==> src/rtl/regfile_wb_arbiter.sv <==
// regfile_wb_arbiter
// Shares the single write port of the register file between two writeback
// requesters: A (ALU) and B (load/memory). Writes to r0 are accepted
// immediately and dropped without using the port. Non-zero writes are
// arbitrated (round-robin, or A-first when FIXED_PRIO=1) and registered onto
// RegWrite/writereg/writedata one cycle after acceptance.
//
// Ports
//   clk, rst_n                 clock, asynchronous active-low reset
//   a_valid/a_ready/a_reg/a_data  requester A handshake and write payload
//   b_valid/b_ready/b_reg/b_data  requester B handshake and write payload
//   RegWrite/writereg/writedata   registered write to the register file
//   wb_busy                    one-hot of writereg while RegWrite is high
//   rr_ptr                     favoured requester on contention (0=A, 1=B)

module regfile_wb_arbiter #(
   parameter int FIXED_PRIO = 0,
   parameter int DW         = 16,
   parameter int AW         = 3
) (
   input  logic                 clk,
   input  logic                 rst_n,
   input  logic                 a_valid,
   output logic                 a_ready,
   input  logic [AW-1:0]        a_reg,
   input  logic [DW-1:0]        a_data,
   input  logic                 b_valid,
   output logic                 b_ready,
   input  logic [AW-1:0]        b_reg,
   input  logic [DW-1:0]        b_data,
   output logic                 RegWrite,
   output logic [AW-1:0]        writereg,
   output logic [DW-1:0]        writedata,
   output logic [(1<<AW)-1:0]   wb_busy,
   output logic                 rr_ptr
);

   logic          a_req, a_zero, b_req, b_zero;
   logic          grant_a, grant_b;
   logic          rr_ptr_q, rr_ptr_d;
   logic          regwrite_q, regwrite_d;
   logic [AW-1:0] writereg_q, writereg_d;
   logic [DW-1:0] writedata_q, writedata_d;

   always_comb begin
      a_req  = a_valid && (a_reg != '0);
      a_zero = a_valid && (a_reg == '0);
      b_req  = b_valid && (b_reg != '0);
      b_zero = b_valid && (b_reg == '0);
      // A wins when alone, when priority is fixed, or when it is favoured.
      grant_a = a_req && (!b_req || (FIXED_PRIO != 0) || !rr_ptr_q);
      grant_b = b_req && !grant_a;
   end

   // r0 writes are swallowed the same cycle; readies are held low in reset.
   assign a_ready = rst_n && (a_zero || grant_a);
   assign b_ready = rst_n && (b_zero || grant_b);

   always_comb begin
      rr_ptr_d    = rr_ptr_q;
      regwrite_d  = 1'b0;
      writereg_d  = writereg_q;
      writedata_d = writedata_q;
      if (grant_a) begin
         rr_ptr_d    = 1'b1;
         regwrite_d  = 1'b1;
         writereg_d  = a_reg;
         writedata_d = a_data;
      end else if (grant_b) begin
         rr_ptr_d    = 1'b0;
         regwrite_d  = 1'b1;
         writereg_d  = b_reg;
         writedata_d = b_data;
      end
   end

   always_ff @(posedge clk or negedge rst_n) begin
      if (!rst_n) begin
         rr_ptr_q    <= 1'b0;
         regwrite_q  <= 1'b0;
         writereg_q  <= '0;
         writedata_q <= '0;
      end else begin
         rr_ptr_q    <= rr_ptr_d;
         regwrite_q  <= regwrite_d;
         writereg_q  <= writereg_d;
         writedata_q <= writedata_d;
      end
   end

   always_comb begin
      wb_busy = '0;
      if (regwrite_q) wb_busy[writereg_q] = 1'b1;
      // A granted write never targets r0; keep bit 0 clear regardless.
      wb_busy[0] = 1'b0;
   end

   assign RegWrite  = regwrite_q;
   assign writereg  = writereg_q;
   assign writedata = writedata_q;
   assign rr_ptr    = rr_ptr_q;

endmodule

==> config.mk <==
export PLATFORM = ihp-sg13g2
export DESIGN_NAME = regfile_wb_arbiter
export DESIGN_NICKNAME = d
export VERILOG_FILES = /design/src/rtl/regfile_wb_arbiter.sv
export SDC_FILE = /design/constraint.sdc
export NUM_CORES = 1
export LEC_CHECK = 0
export ABC_AREA = 1
export BUFFER_PORTS_ARGS = -buffer_cell sg13g2_buf_4
export CAP_MARGIN = 20
export CORE_MARGIN = 25
export CORE_UTILIZATION = 40
export CTS_CLUSTER_DIAMETER = 60
export DETAILED_ROUTE_END_ITERATION = 16
export HOLD_SLACK_MARGIN = 0.06
export PLACE_DENSITY = 0.67
export SYNTH_ARGS = -nofsm -noshare
export SYNTH_HDL_FRONTEND = slang
export SYNTH_SLANG_ARGS = --single-unit
==> constraint.sdc <==
create_clock -name clk -period 3.07 [get_ports clk]
set_input_delay 0.7675 -clock clk [delete_from_list [all_inputs] [get_ports clk]]
set_output_delay 0.7675 -clock clk [all_outputs]
set_load 0.05 [all_outputs]
==> ihp-sg13g2_excerpts/config.mk <==
# Excerpt of ihp-sg13g2/config.mk
# A value set with ?= is a default, which the design's own settings replace.
export DONT_USE_CELLS += \
sg13g2_lgcp_1 \
sg13g2_sighold \
sg13g2_slgcp_1 \
sg13g2_dfrbp_2
export MIN_ROUTING_LAYER    ?= Metal2
export MAX_ROUTING_LAYER    ?= Metal5
==> ihp-sg13g2_excerpts/tech.lef <==
# Excerpt of ihp-sg13g2/lef/sg13g2_tech.lef
LAYER Metal2
  TYPE ROUTING ;
  DIRECTION VERTICAL ;
  PITCH 0.48 ;
  WIDTH 0.20 ;
END Metal2
LAYER Metal3
  TYPE ROUTING ;
  DIRECTION HORIZONTAL ;
  PITCH 0.42 ;
  WIDTH 0.20 ;
END Metal3
LAYER Metal4
  TYPE ROUTING ;
  DIRECTION VERTICAL ;
  PITCH 0.48 ;
  WIDTH 0.20 ;
END Metal4
LAYER Metal5
  TYPE ROUTING ;
  DIRECTION HORIZONTAL ;
  PITCH 0.42 ;
  WIDTH 0.20 ;
END Metal5
# Excerpt of ihp-sg13g2/lef/sg13g2_stdcell.lef
SITE CoreSite
  CLASS CORE ;
  SIZE 0.48 BY 3.78 ;
END CoreSite
==> ihp-sg13g2_excerpts/setRC.tcl <==
# Excerpt of ihp-sg13g2/setRC.tcl
# Resistance in kohm and capacitance in pF, per um of wire. Final timing uses extracted values instead.
set_layer_rc -layer Metal2 -resistance 2.53519E-03 -capacitance 1.69121E-04
set_layer_rc -layer Metal3 -resistance 1.54329E-03 -capacitance 1.82832E-04
set_layer_rc -layer Metal4 -resistance 6.31424E-04 -capacitance 1.66454E-04
set_layer_rc -layer Metal5 -resistance 6.84051E-04 -capacitance 8.57431E-05
set_wire_rc -signal -resistance 2.07259E-03 -capacitance 1.73072E-04
set_wire_rc -clock -resistance 2.48603E-03 -capacitance 1.44812E-04
==> ihp-sg13g2_excerpts/cells.lib <==
/* An excerpt, not the whole library; the values are those that the flow read. Cells: for some kinds
   of gate, the type with the most total area after synthesis. Some cells of the worst setup path
   after layout are included. Some of that path's arcs have their delay table, in full. Further
   tables are examples, with their first few index points only. Everything else is left out. */
/* ihp-sg13g2/lib/sg13g2_stdcell_typ_1p20V_25C.lib */
library (sg13g2_stdcell_typ_1p20V_25C) {
  delay_model : table_lookup;
  capacitive_load_unit (1,pf);
  leakage_power_unit : "1pW";
  time_unit : "1ns";
  voltage_unit : "1V";
  nom_temperature : 25;
  nom_voltage : 1.2;
  operating_conditions (sg13g2_stdcell_typ_1p20V_25C) {
    process : 1;
    temperature : 25;
    voltage : 1.2;
  }
  lu_table_template (TIMING_DELAY_7x7ds1) {
    variable_1 : input_net_transition;
    variable_2 : total_output_net_capacitance;
  }
  power_lut_template (passive_POWER_7x1ds1) {
    variable_1 : input_transition_time;
  }
  cell (sg13g2_buf_1) {
    area : 7.2576;
    cell_leakage_power : 110.317;
    pin (X) {
      direction : "output";
      function : "A";
    }
    pin (A) {
      direction : "input";
      capacitance : 0.00226339;
    }
  }
  cell (sg13g2_buf_4) {
    area : 14.5152;
    pin (X) {
      direction : "output";
      function : "A";
      timing () {
        related_pin : "A";
        timing_sense : positive_unate;
        timing_type : combinational;
        cell_rise (TIMING_DELAY_7x7ds1) {
          index_1 ("0.0186, 0.0966, 0.174, 0.3294, 0.6408, 1.263, 2.5074");
          index_2 ("0.001, 0.0936, 0.156, 0.2592, 0.432, 0.72, 1.2");
          values ( \
            "0.0708627, 0.146472, 0.190494, 0.262318, 0.382614, 0.582578, 0.915767", \
            "0.112562, 0.189354, 0.233147, 0.305124, 0.425221, 0.625319, 0.958699", \
            "0.142069, 0.221334, 0.264958, 0.336668, 0.456993, 0.657009, 0.989728", \
            "0.186016, 0.270647, 0.313167, 0.384914, 0.504516, 0.704125, 1.03711", \
            "0.250398, 0.343617, 0.387176, 0.458528, 0.576566, 0.774763, 1.10751", \
            "0.343592, 0.452729, 0.497676, 0.567669, 0.685707, 0.882699, 1.21466", \
            "0.476174, 0.609273, 0.659483, 0.731131, 0.84833, 1.04444, 1.3752" \
          );
        }
      }
    }
    pin (A) {
      direction : "input";
      capacitance : 0.00370215;
    }
  }
  cell (sg13g2_dfrbpq_1) {
    area : 48.9888;
    cell_leakage_power : 510.516;
    pin (Q) {
      direction : "output";
      function : "IQ";
    }
    pin (CLK) {
      direction : "input";
      capacitance : 0.00276968;
      internal_power () {
        rise_power (passive_POWER_7x1ds1) {
          index_1 ("0.0186, 0.0966, 0.174");
          values ( \
            "0.0110468, 0.0106605, 0.0106869" \
          );
        }
      }
    }
    pin (D) {
      direction : "input";
      capacitance : 0.00141962;
    }
    pin (RESET_B) {
      direction : "input";
      capacitance : 0.00508666;
    }
    ff (IQ,IQN) {
      clear : "RESET_B'";
      clocked_on : "CLK";
      next_state : "D";
    }
  }
  cell (sg13g2_inv_1) {
    area : 5.4432;
    cell_leakage_power : 63.0032;
    pin (Y) {
      direction : "output";
      function : "!(A)";
      timing () {
        related_pin : "A";
        timing_sense : negative_unate;
        timing_type : combinational;
        cell_fall (TIMING_DELAY_7x7ds1) {
          index_1 ("0.0186, 0.0966, 0.174, 0.3294, 0.6408, 1.263, 2.5074");
          index_2 ("0.001, 0.0234, 0.039, 0.0648, 0.108, 0.18, 0.3");
          values ( \
            "0.0198838, 0.0721482, 0.106608, 0.163526, 0.258838, 0.417664, 0.68239", \
            "0.0396842, 0.11785, 0.155482, 0.21366, 0.309006, 0.467732, 0.732414", \
            "0.0504068, 0.151895, 0.196172, 0.259858, 0.357974, 0.517016, 0.781368", \
            "0.0639681, 0.20284, 0.259958, 0.33725, 0.447722, 0.613551, 0.87889", \
            "0.0825663, 0.278092, 0.355484, 0.457674, 0.59548, 0.788178, 1.07181", \
            "0.10692, 0.382434, 0.493138, 0.633677, 0.820791, 1.06594, 1.40599", \
            "0.138582, 0.518518, 0.678865, 0.883179, 1.1421, 1.4823, 1.92415" \
          );
        }
      }
    }
    pin (A) {
      direction : "input";
      capacitance : 0.00286745;
    }
  }
  cell (sg13g2_nand2_1) {
    area : 7.2576;
    cell_leakage_power : 81.2456;
    pin (Y) {
      direction : "output";
      function : "!(A*B)";
    }
    pin (A) {
      direction : "input";
      capacitance : 0.00288593;
    }
    pin (B) {
      direction : "input";
      capacitance : 0.00297812;
    }
  }
  cell (sg13g2_nor2b_1) {
    area : 9.072;
    pin (Y) {
      direction : "output";
      function : "!(A+!B_N)";
      timing () {
        related_pin : "A";
        timing_sense : negative_unate;
        timing_type : combinational;
        cell_fall (TIMING_DELAY_7x7ds1) {
          index_1 ("0.0186, 0.0966, 0.174, 0.3294, 0.6408, 1.263, 2.5074");
          index_2 ("0.001, 0.0234, 0.039, 0.0648, 0.108, 0.18, 0.3");
          values ( \
            "0.0218649, 0.0737125, 0.108211, 0.165156, 0.260477, 0.419347, 0.684112", \
            "0.0430792, 0.119788, 0.157283, 0.215415, 0.310776, 0.469645, 0.734273", \
            "0.0544813, 0.15415, 0.198173, 0.261727, 0.359744, 0.518857, 0.783385", \
            "0.0687593, 0.205549, 0.262289, 0.339516, 0.449647, 0.615229, 0.880707", \
            "0.0872191, 0.280762, 0.358065, 0.460062, 0.597672, 0.79008, 1.07372", \
            "0.108967, 0.384378, 0.495463, 0.635317, 0.822715, 1.06855, 1.40809", \
            "0.130693, 0.515384, 0.677396, 0.882971, 1.1426, 1.48354, 1.92662" \
          );
        }
      }
    }
    pin (A) {
      direction : "input";
      capacitance : 0.00292348;
    }
    pin (B_N) {
      direction : "input";
      capacitance : 0.00226593;
    }
  }
  cell (sg13g2_nor3_1) {
    area : 9.072;
    cell_leakage_power : 95.0841;
    pin (Y) {
      direction : "output";
      function : "!(A+B+C)";
    }
    pin (A) {
      direction : "input";
      capacitance : 0.00301098;
    }
    pin (B) {
      direction : "input";
      capacitance : 0.00302226;
    }
    pin (C) {
      direction : "input";
      capacitance : 0.00289876;
    }
  }
}
* Word level (Yosys, flattened, before mapping)
Index checks and enable logic that the tools add are counted.
Operators by class: multiplexer cells 11, reduce and logical (&&, ||, !) cells 20, order comparisons 2
Operators by type and width (count):
- $mux W16 | 2
- $logic_and A1 B1 Y1 | 9
- $mux W8 | 1
- $logic_not A3 Y1 | 2
- $mux W3 | 2
- $reduce_bool A3 Y1 | 2
- $mux W1 | 5
- $lt A3 B4 Y1 const B | 1
- $demux W1 S3 | 1
- $ge A3 B1 Y1 const B | 1
- $logic_not A1 Y1 | 3
- $logic_or A1 B1 Y1 | 3
- $reduce_bool A2 Y1 | 1
Storage, ports and cells: register bits 21, output and inout bits 31, input bits 42, logic and storage cells 37

* Longest topological paths before layout
depth after elaboration 9, mapped depth 9, depth with buffers taken out 7

* Least setup slack after synthesis
Ideal clock, no wire load.
path kind in2out, start in b_reg[1], end out b_ready, data arrival time 1.786 ns, stages on the path 9, slack 0.516 ns, required time 2.303 ns, cells stage by stage inv_1 > nand2_1 > nand3_1 > buf_4 > nand3_1 > buf_4 > buf_8 > nor2b_1 > nor3_1
On the way: longest elaborated chain between the ends 9
Ends and longest elaborated chain:
- from (decl) | RTL line 29 | input logic [AW-1:0] b_reg,
- $reduce_bool A3 Y1 | RTL line 48 | b_req = b_valid && (b_reg != '0);
- $logic_and A1 B1 Y1 | RTL line 48
- $logic_not A1 Y1 | RTL line 51 | grant_a = a_req && (!b_req || (FIXED_PRIO != 0) || !rr_ptr_q);
- $logic_or A1 B1 Y1 | RTL line 51
- $logic_and A1 B1 Y1 | RTL line 51
- $logic_not A1 Y1 | RTL line 52 | grant_b = b_req && !grant_a;
- $logic_and A1 B1 Y1 | RTL line 52
- $logic_or A1 B1 Y1 (*) | RTL line 57 | assign b_ready = rst_n && (b_zero || grant_b);
- $logic_and A1 B1 Y1 (*) | RTL line 57
- to (decl) | RTL line 28 | output logic b_ready,
Mark *: on every way between the ends. The rest lies on a longest branch, timed or not.

* Final worst setup path
Ends and elaborated chain as after synthesis.

* The excerpt's cells in the synthesized netlist
Instances and area:
- dfrbpq_1 | count 21, area 1028.8 um^2
- nand2_1 | count 68, area 493.5 um^2
- inv_1 | count 28, area 152.4 um^2
- buf_1 | count 7, area 50.8 um^2
- nor3_1 | count 5, area 45.4 um^2
- buf_4 | count 3, area 43.5 um^2
- nor2b_1 | count 4, area 36.3 um^2
- types not in the excerpt (13) | count 60, area 587.9 um^2
- total | count 196, area 2438.6 um^2

* Slew, load and delay along the final worst setup path
Extracted parasitics: loads include the wires, and delays are computed at the effective capacitance, not at the whole load.
Launch: path kind in2out, input arrival 0.7675 ns
Arc by arc:
- buf_4 | arc A to X, edge in and out rise to rise, input wire delay 0.0001 ns, slew at the input 0.0002 ns, load 0.0035 pF, arc delay 0.0631 ns, output arrival 0.8306 ns
- inv_1 | arc A to Y, edge in and out rise to fall, input wire delay 0.0000 ns, slew at the input 0.0207 ns, load 0.0135 pF, arc delay 0.0498 ns, output arrival 0.8805 ns
- nand2_1 | arc B to Y, edge in and out fall to rise, input wire delay 0.0002 ns, slew at the input 0.0465 ns, load 0.0065 pF, arc delay 0.0528 ns, output arrival 0.9336 ns
- nand3_1 | arc A to Y, edge in and out rise to fall, input wire delay 0.0000 ns, slew at the input 0.0432 ns, load 0.0187 pF, arc delay 0.1621 ns, output arrival 1.0958 ns
- nand3_1 | arc A to Y, edge in and out fall to rise, input wire delay 0.0002 ns, slew at the input 0.1728 ns, load 0.0184 pF, arc delay 0.1425 ns, output arrival 1.2385 ns
- nor2b_1 | arc A to Y, edge in and out rise to fall, input wire delay 0.0002 ns, slew at the input 0.1241 ns, load 0.0041 pF, arc delay 0.0588 ns, output arrival 1.2974 ns
- nor3_1 | arc C to Y, edge in and out fall to rise, input wire delay 0.0000 ns, slew at the input 0.0387 ns, load 0.0053 pF, arc delay 0.0999 ns, output arrival 1.3973 ns
- buf_4 | arc A to X, edge in and out rise to rise, input wire delay 0.0000 ns, slew at the input 0.1040 ns, load 0.0541 pF, arc delay 0.1589 ns, output arrival 1.5563 ns
At the end point: data arrival time 1.5573 ns, required time 2.3025 ns, slack 0.7452 ns

==> parameters.txt <==
Parameter                              Value

Floorplan
  Vertical die dimension    128 µm
  Placement row count    20
  Full die area    approximately 16000 µm²
  Die X    roughly 130 µm
  Well-tap cell count    0
  Core area    5840 µm²
  Effective utilization at floorplan    0.417
  Count of boundary I/O pins    73

Setup path
  Largest fanout of any net on the critical path    5
  Critical Setup Path Class    in -> out
  Required time of the critical path    around 2.3 ns
  Category of the worst setup path capture point    output port
  Signal arrival time at the worst endpoint    between 1.5 and 2 ns
  Category of the worst setup path launch point    input port

Yosys
  Post-synthesis cell type with the largest combined area    dfrbpq_1
  Cell area after synthesis    2440 µm²
  Register bit total from synthesis    21
  Synth warnings    1
  Average instance area after synthesis    between 10 and 15 µm²
  Count of cell types in the netlist    20
  Top post-synthesis cells by area    dfrbpq_1 42%, nand2_1 20%, nand3_1 7.4%
  Fraction of synthesized cell area taken by the top area cell type    0.422
  Post-synthesis sequential area ratio    0.422
  Total nets after synthesis    roughly 240
  Gate Count Post-Synth    approximately 200

Status
  Outcome    complete, no violations

Clock tree
  Hold-fix buffers, CTS    0
  Library cell used as clock root buffer    buf_4
  Count of buffers added by post-CTS timing repair for setup    0
  Clock net sink count    21
  Worst-skew pair later-pin latency    0.19 ns
  # resized after CTS    0
  TritonCTS buffer count    5
  Clock input transition at the sequential cells of the worst setup and hold paths    around 0.040 ns
  Number of H-tree branching levels    2
  Number of buffers on the longest clock path    2
  Clock tree from TritonCTS    built

Route
  Total routed wirelength    about 6500 µm
  First-pass DRT Iterations    6
  Number of remaining DRC errors    0
  Metal3 wire length    3060 µm
  Vias per std cell    between 5 and 6
  Count of routing violations after the opening detailed-route iteration    slightly below 50
  DR WL/cell    approximately 23 µm
  Total via count in the routed design    roughly 1500
  Metal4 wirelength from detailed routing    around 90 µm
  Antenna violation net count after detailed routing    0
  Metal2 layer wirelength in the final routing    between 3000 and 4000 µm

Timing
  Final hold violations    0
  RSZ-0062 raised after global routing    false
  Final clock period utilization by the worst path    0.757
  Number of max-fanout violations in the final report    0
  Worst slew slack as a fraction of its limit    0.912
  Worst Clk Skew    ~0.0019 ns
  Max frequency    430 MHz
  Transition at the pin with the smallest max-transition slack    0.222 ns
  Number of setup violations in the final report    0
  Final slew viol count    0
  Crit path time final    ~2.3 ns
  Accumulated negative setup slack    0 ns
  Worst setup margin    between 0.7 and 0.8 ns

Global route
  Number of antenna violations at the first check in global routing    0
  Remaining global-route overflow    0
  Total global-route track usage    0.0563
  Vias in the first global route    approximately 1600
  Pin count of the biggest net entering global routing    9
  Wire length of the first global-routing pass    between 10000 and 15000 µm

Power
  Total Power Consumption    0.000819 W
  Peak ir drop on the vdd network    1.98 mV
  Power density over the cells    roughly 230 nW/µm²
  Static leakage power    between 150 and 200 nW

Layout
  Area of the multi-input gates    1100 µm²
  Diodes inserted    0
  Share of layout cells above drive strength 1    0.279
  Fill cell instance count of the final layout    351
  Post-route standard cell area excluding fillers    approximately 3600 µm²
  Sequential Area    about 1000 µm²
  Highest-count cells in the layout ignoring fill and taps    76 x buf_4, 68 x nand2_1, 31 x inv_1
  Most common cell after layout, fill and taps aside    buf_4
  Number of nets at the end of the flow    roughly 320
  Synthesis-to-finish area growth    45.6%

Flow run
  Max Cap Violations    0

Place
  Post-place instance area    ~3500 µm²
  Half-perimeter wire length of the detailed placement result    5480 µm
  Weighted congestion reported at the end of routability-driven placement    between 0.5 and 0.6
  Pre-CTS setup slack    between 0.7 and 0.8 ns
  Number of buffers added on ports    71

Hold path
  Worst hold-check path type    reg -> reg
critical path, cell delays in order:
cell and delay [ns]:
buf_4 0.06, inv_1 0.05, nand2_1 0.05, nand3_1 0.16, nand3_1 0.14, nor2b_1 0.06
nor3_1 0.10, buf_4 0.16
state kept, by name, summed over array words and instances, names as in the netlist:
register	count
writereg	3
RegWrite	1
rr_ptr	1
writedata	16
path summary, 6_finish.rpt:
check                               from             to  slack (ns)  cells past startpoint
max reg2reg                       rr_ptr  writedata[13]        1.67                      8
min in group asynchronous          rst_n  writedata[12]        0.77                      1
max                             b_reg[1]        b_ready        0.75                      8
max in group asynchronous          rst_n   writedata[9]        1.59                      4
min reg2reg                writedata[15]  writedata[15]        0.30                      2
min                        writedata[15]  writedata[15]        0.30                      2
synth_stat cells:
cell type,n
nor3_1,5
and3_1,1
nor2_1,6
nor2b_1,4
tielo,1
dfrbpq_1,21
nand2_1,68
nor4_1,3
inv_1,28
buf_2,3
nand2b_1,2
a21oi_1,4
nand2_2,1
nand4_1,16
buf_1,7
nor2_2,1
buf_4,3
nand3_1,20
buf_8,1
o21ai_1,1
logic make-up (layout without fill, tap and decap cells):
group / Yosys count / after routing / share of synthesized area
AOI/OAI and AO/OA: 5 / 5 / 0.0186
DFF: 21 / 21 / 0.422
buffers and inverters: 42 / 126 / 0.122
other: 1 / 1 / 0.00298
and+or+nand+nor: 127 / 127 / 0.435
per-layer routing:
layer | vias to the layer above | track usage | part of all wire
Metal1 | 806 | - | -
Metal2 | 635 | 0.134 | 0.51
Metal3 | 29 | 0.0953 | 0.47
Metal4 | 0 | 0 | 0.014
Metal5 | - | 0 | 0
cell type report:
class	instances	area share
Multi-Input combinational cell	132	0.311
Clock inverter	3	0.00460
Tie cell	1	0.00204
Timing Repair Buffer	90	0.329
Sequential cell	21	0.290
Clock buffer	5	0.0204
Inverter	28	0.0429
report_power, final:
group | internal, W | switching, W | total [W]
Sequential | 0.000413 | 0.0000174 | 0.000430
Combinational | 0.000104 | 0.000159 | 0.000262
Clock | 0.0000629 | 0.0000637 | 0.000127
through the flow:
stage          hold slack, ns  instances   util
2_1_floorplan           0.424        196      -
3_3_place_gp            0.291        272  0.593
3_5_place_dp            0.294        272  0.593
4_1_cts                 0.307        280  0.608
5_1_grt                 0.325        280  0.608
6_report                0.302        280  0.608
Note: power is estimated with default switching activity, not from simulation.
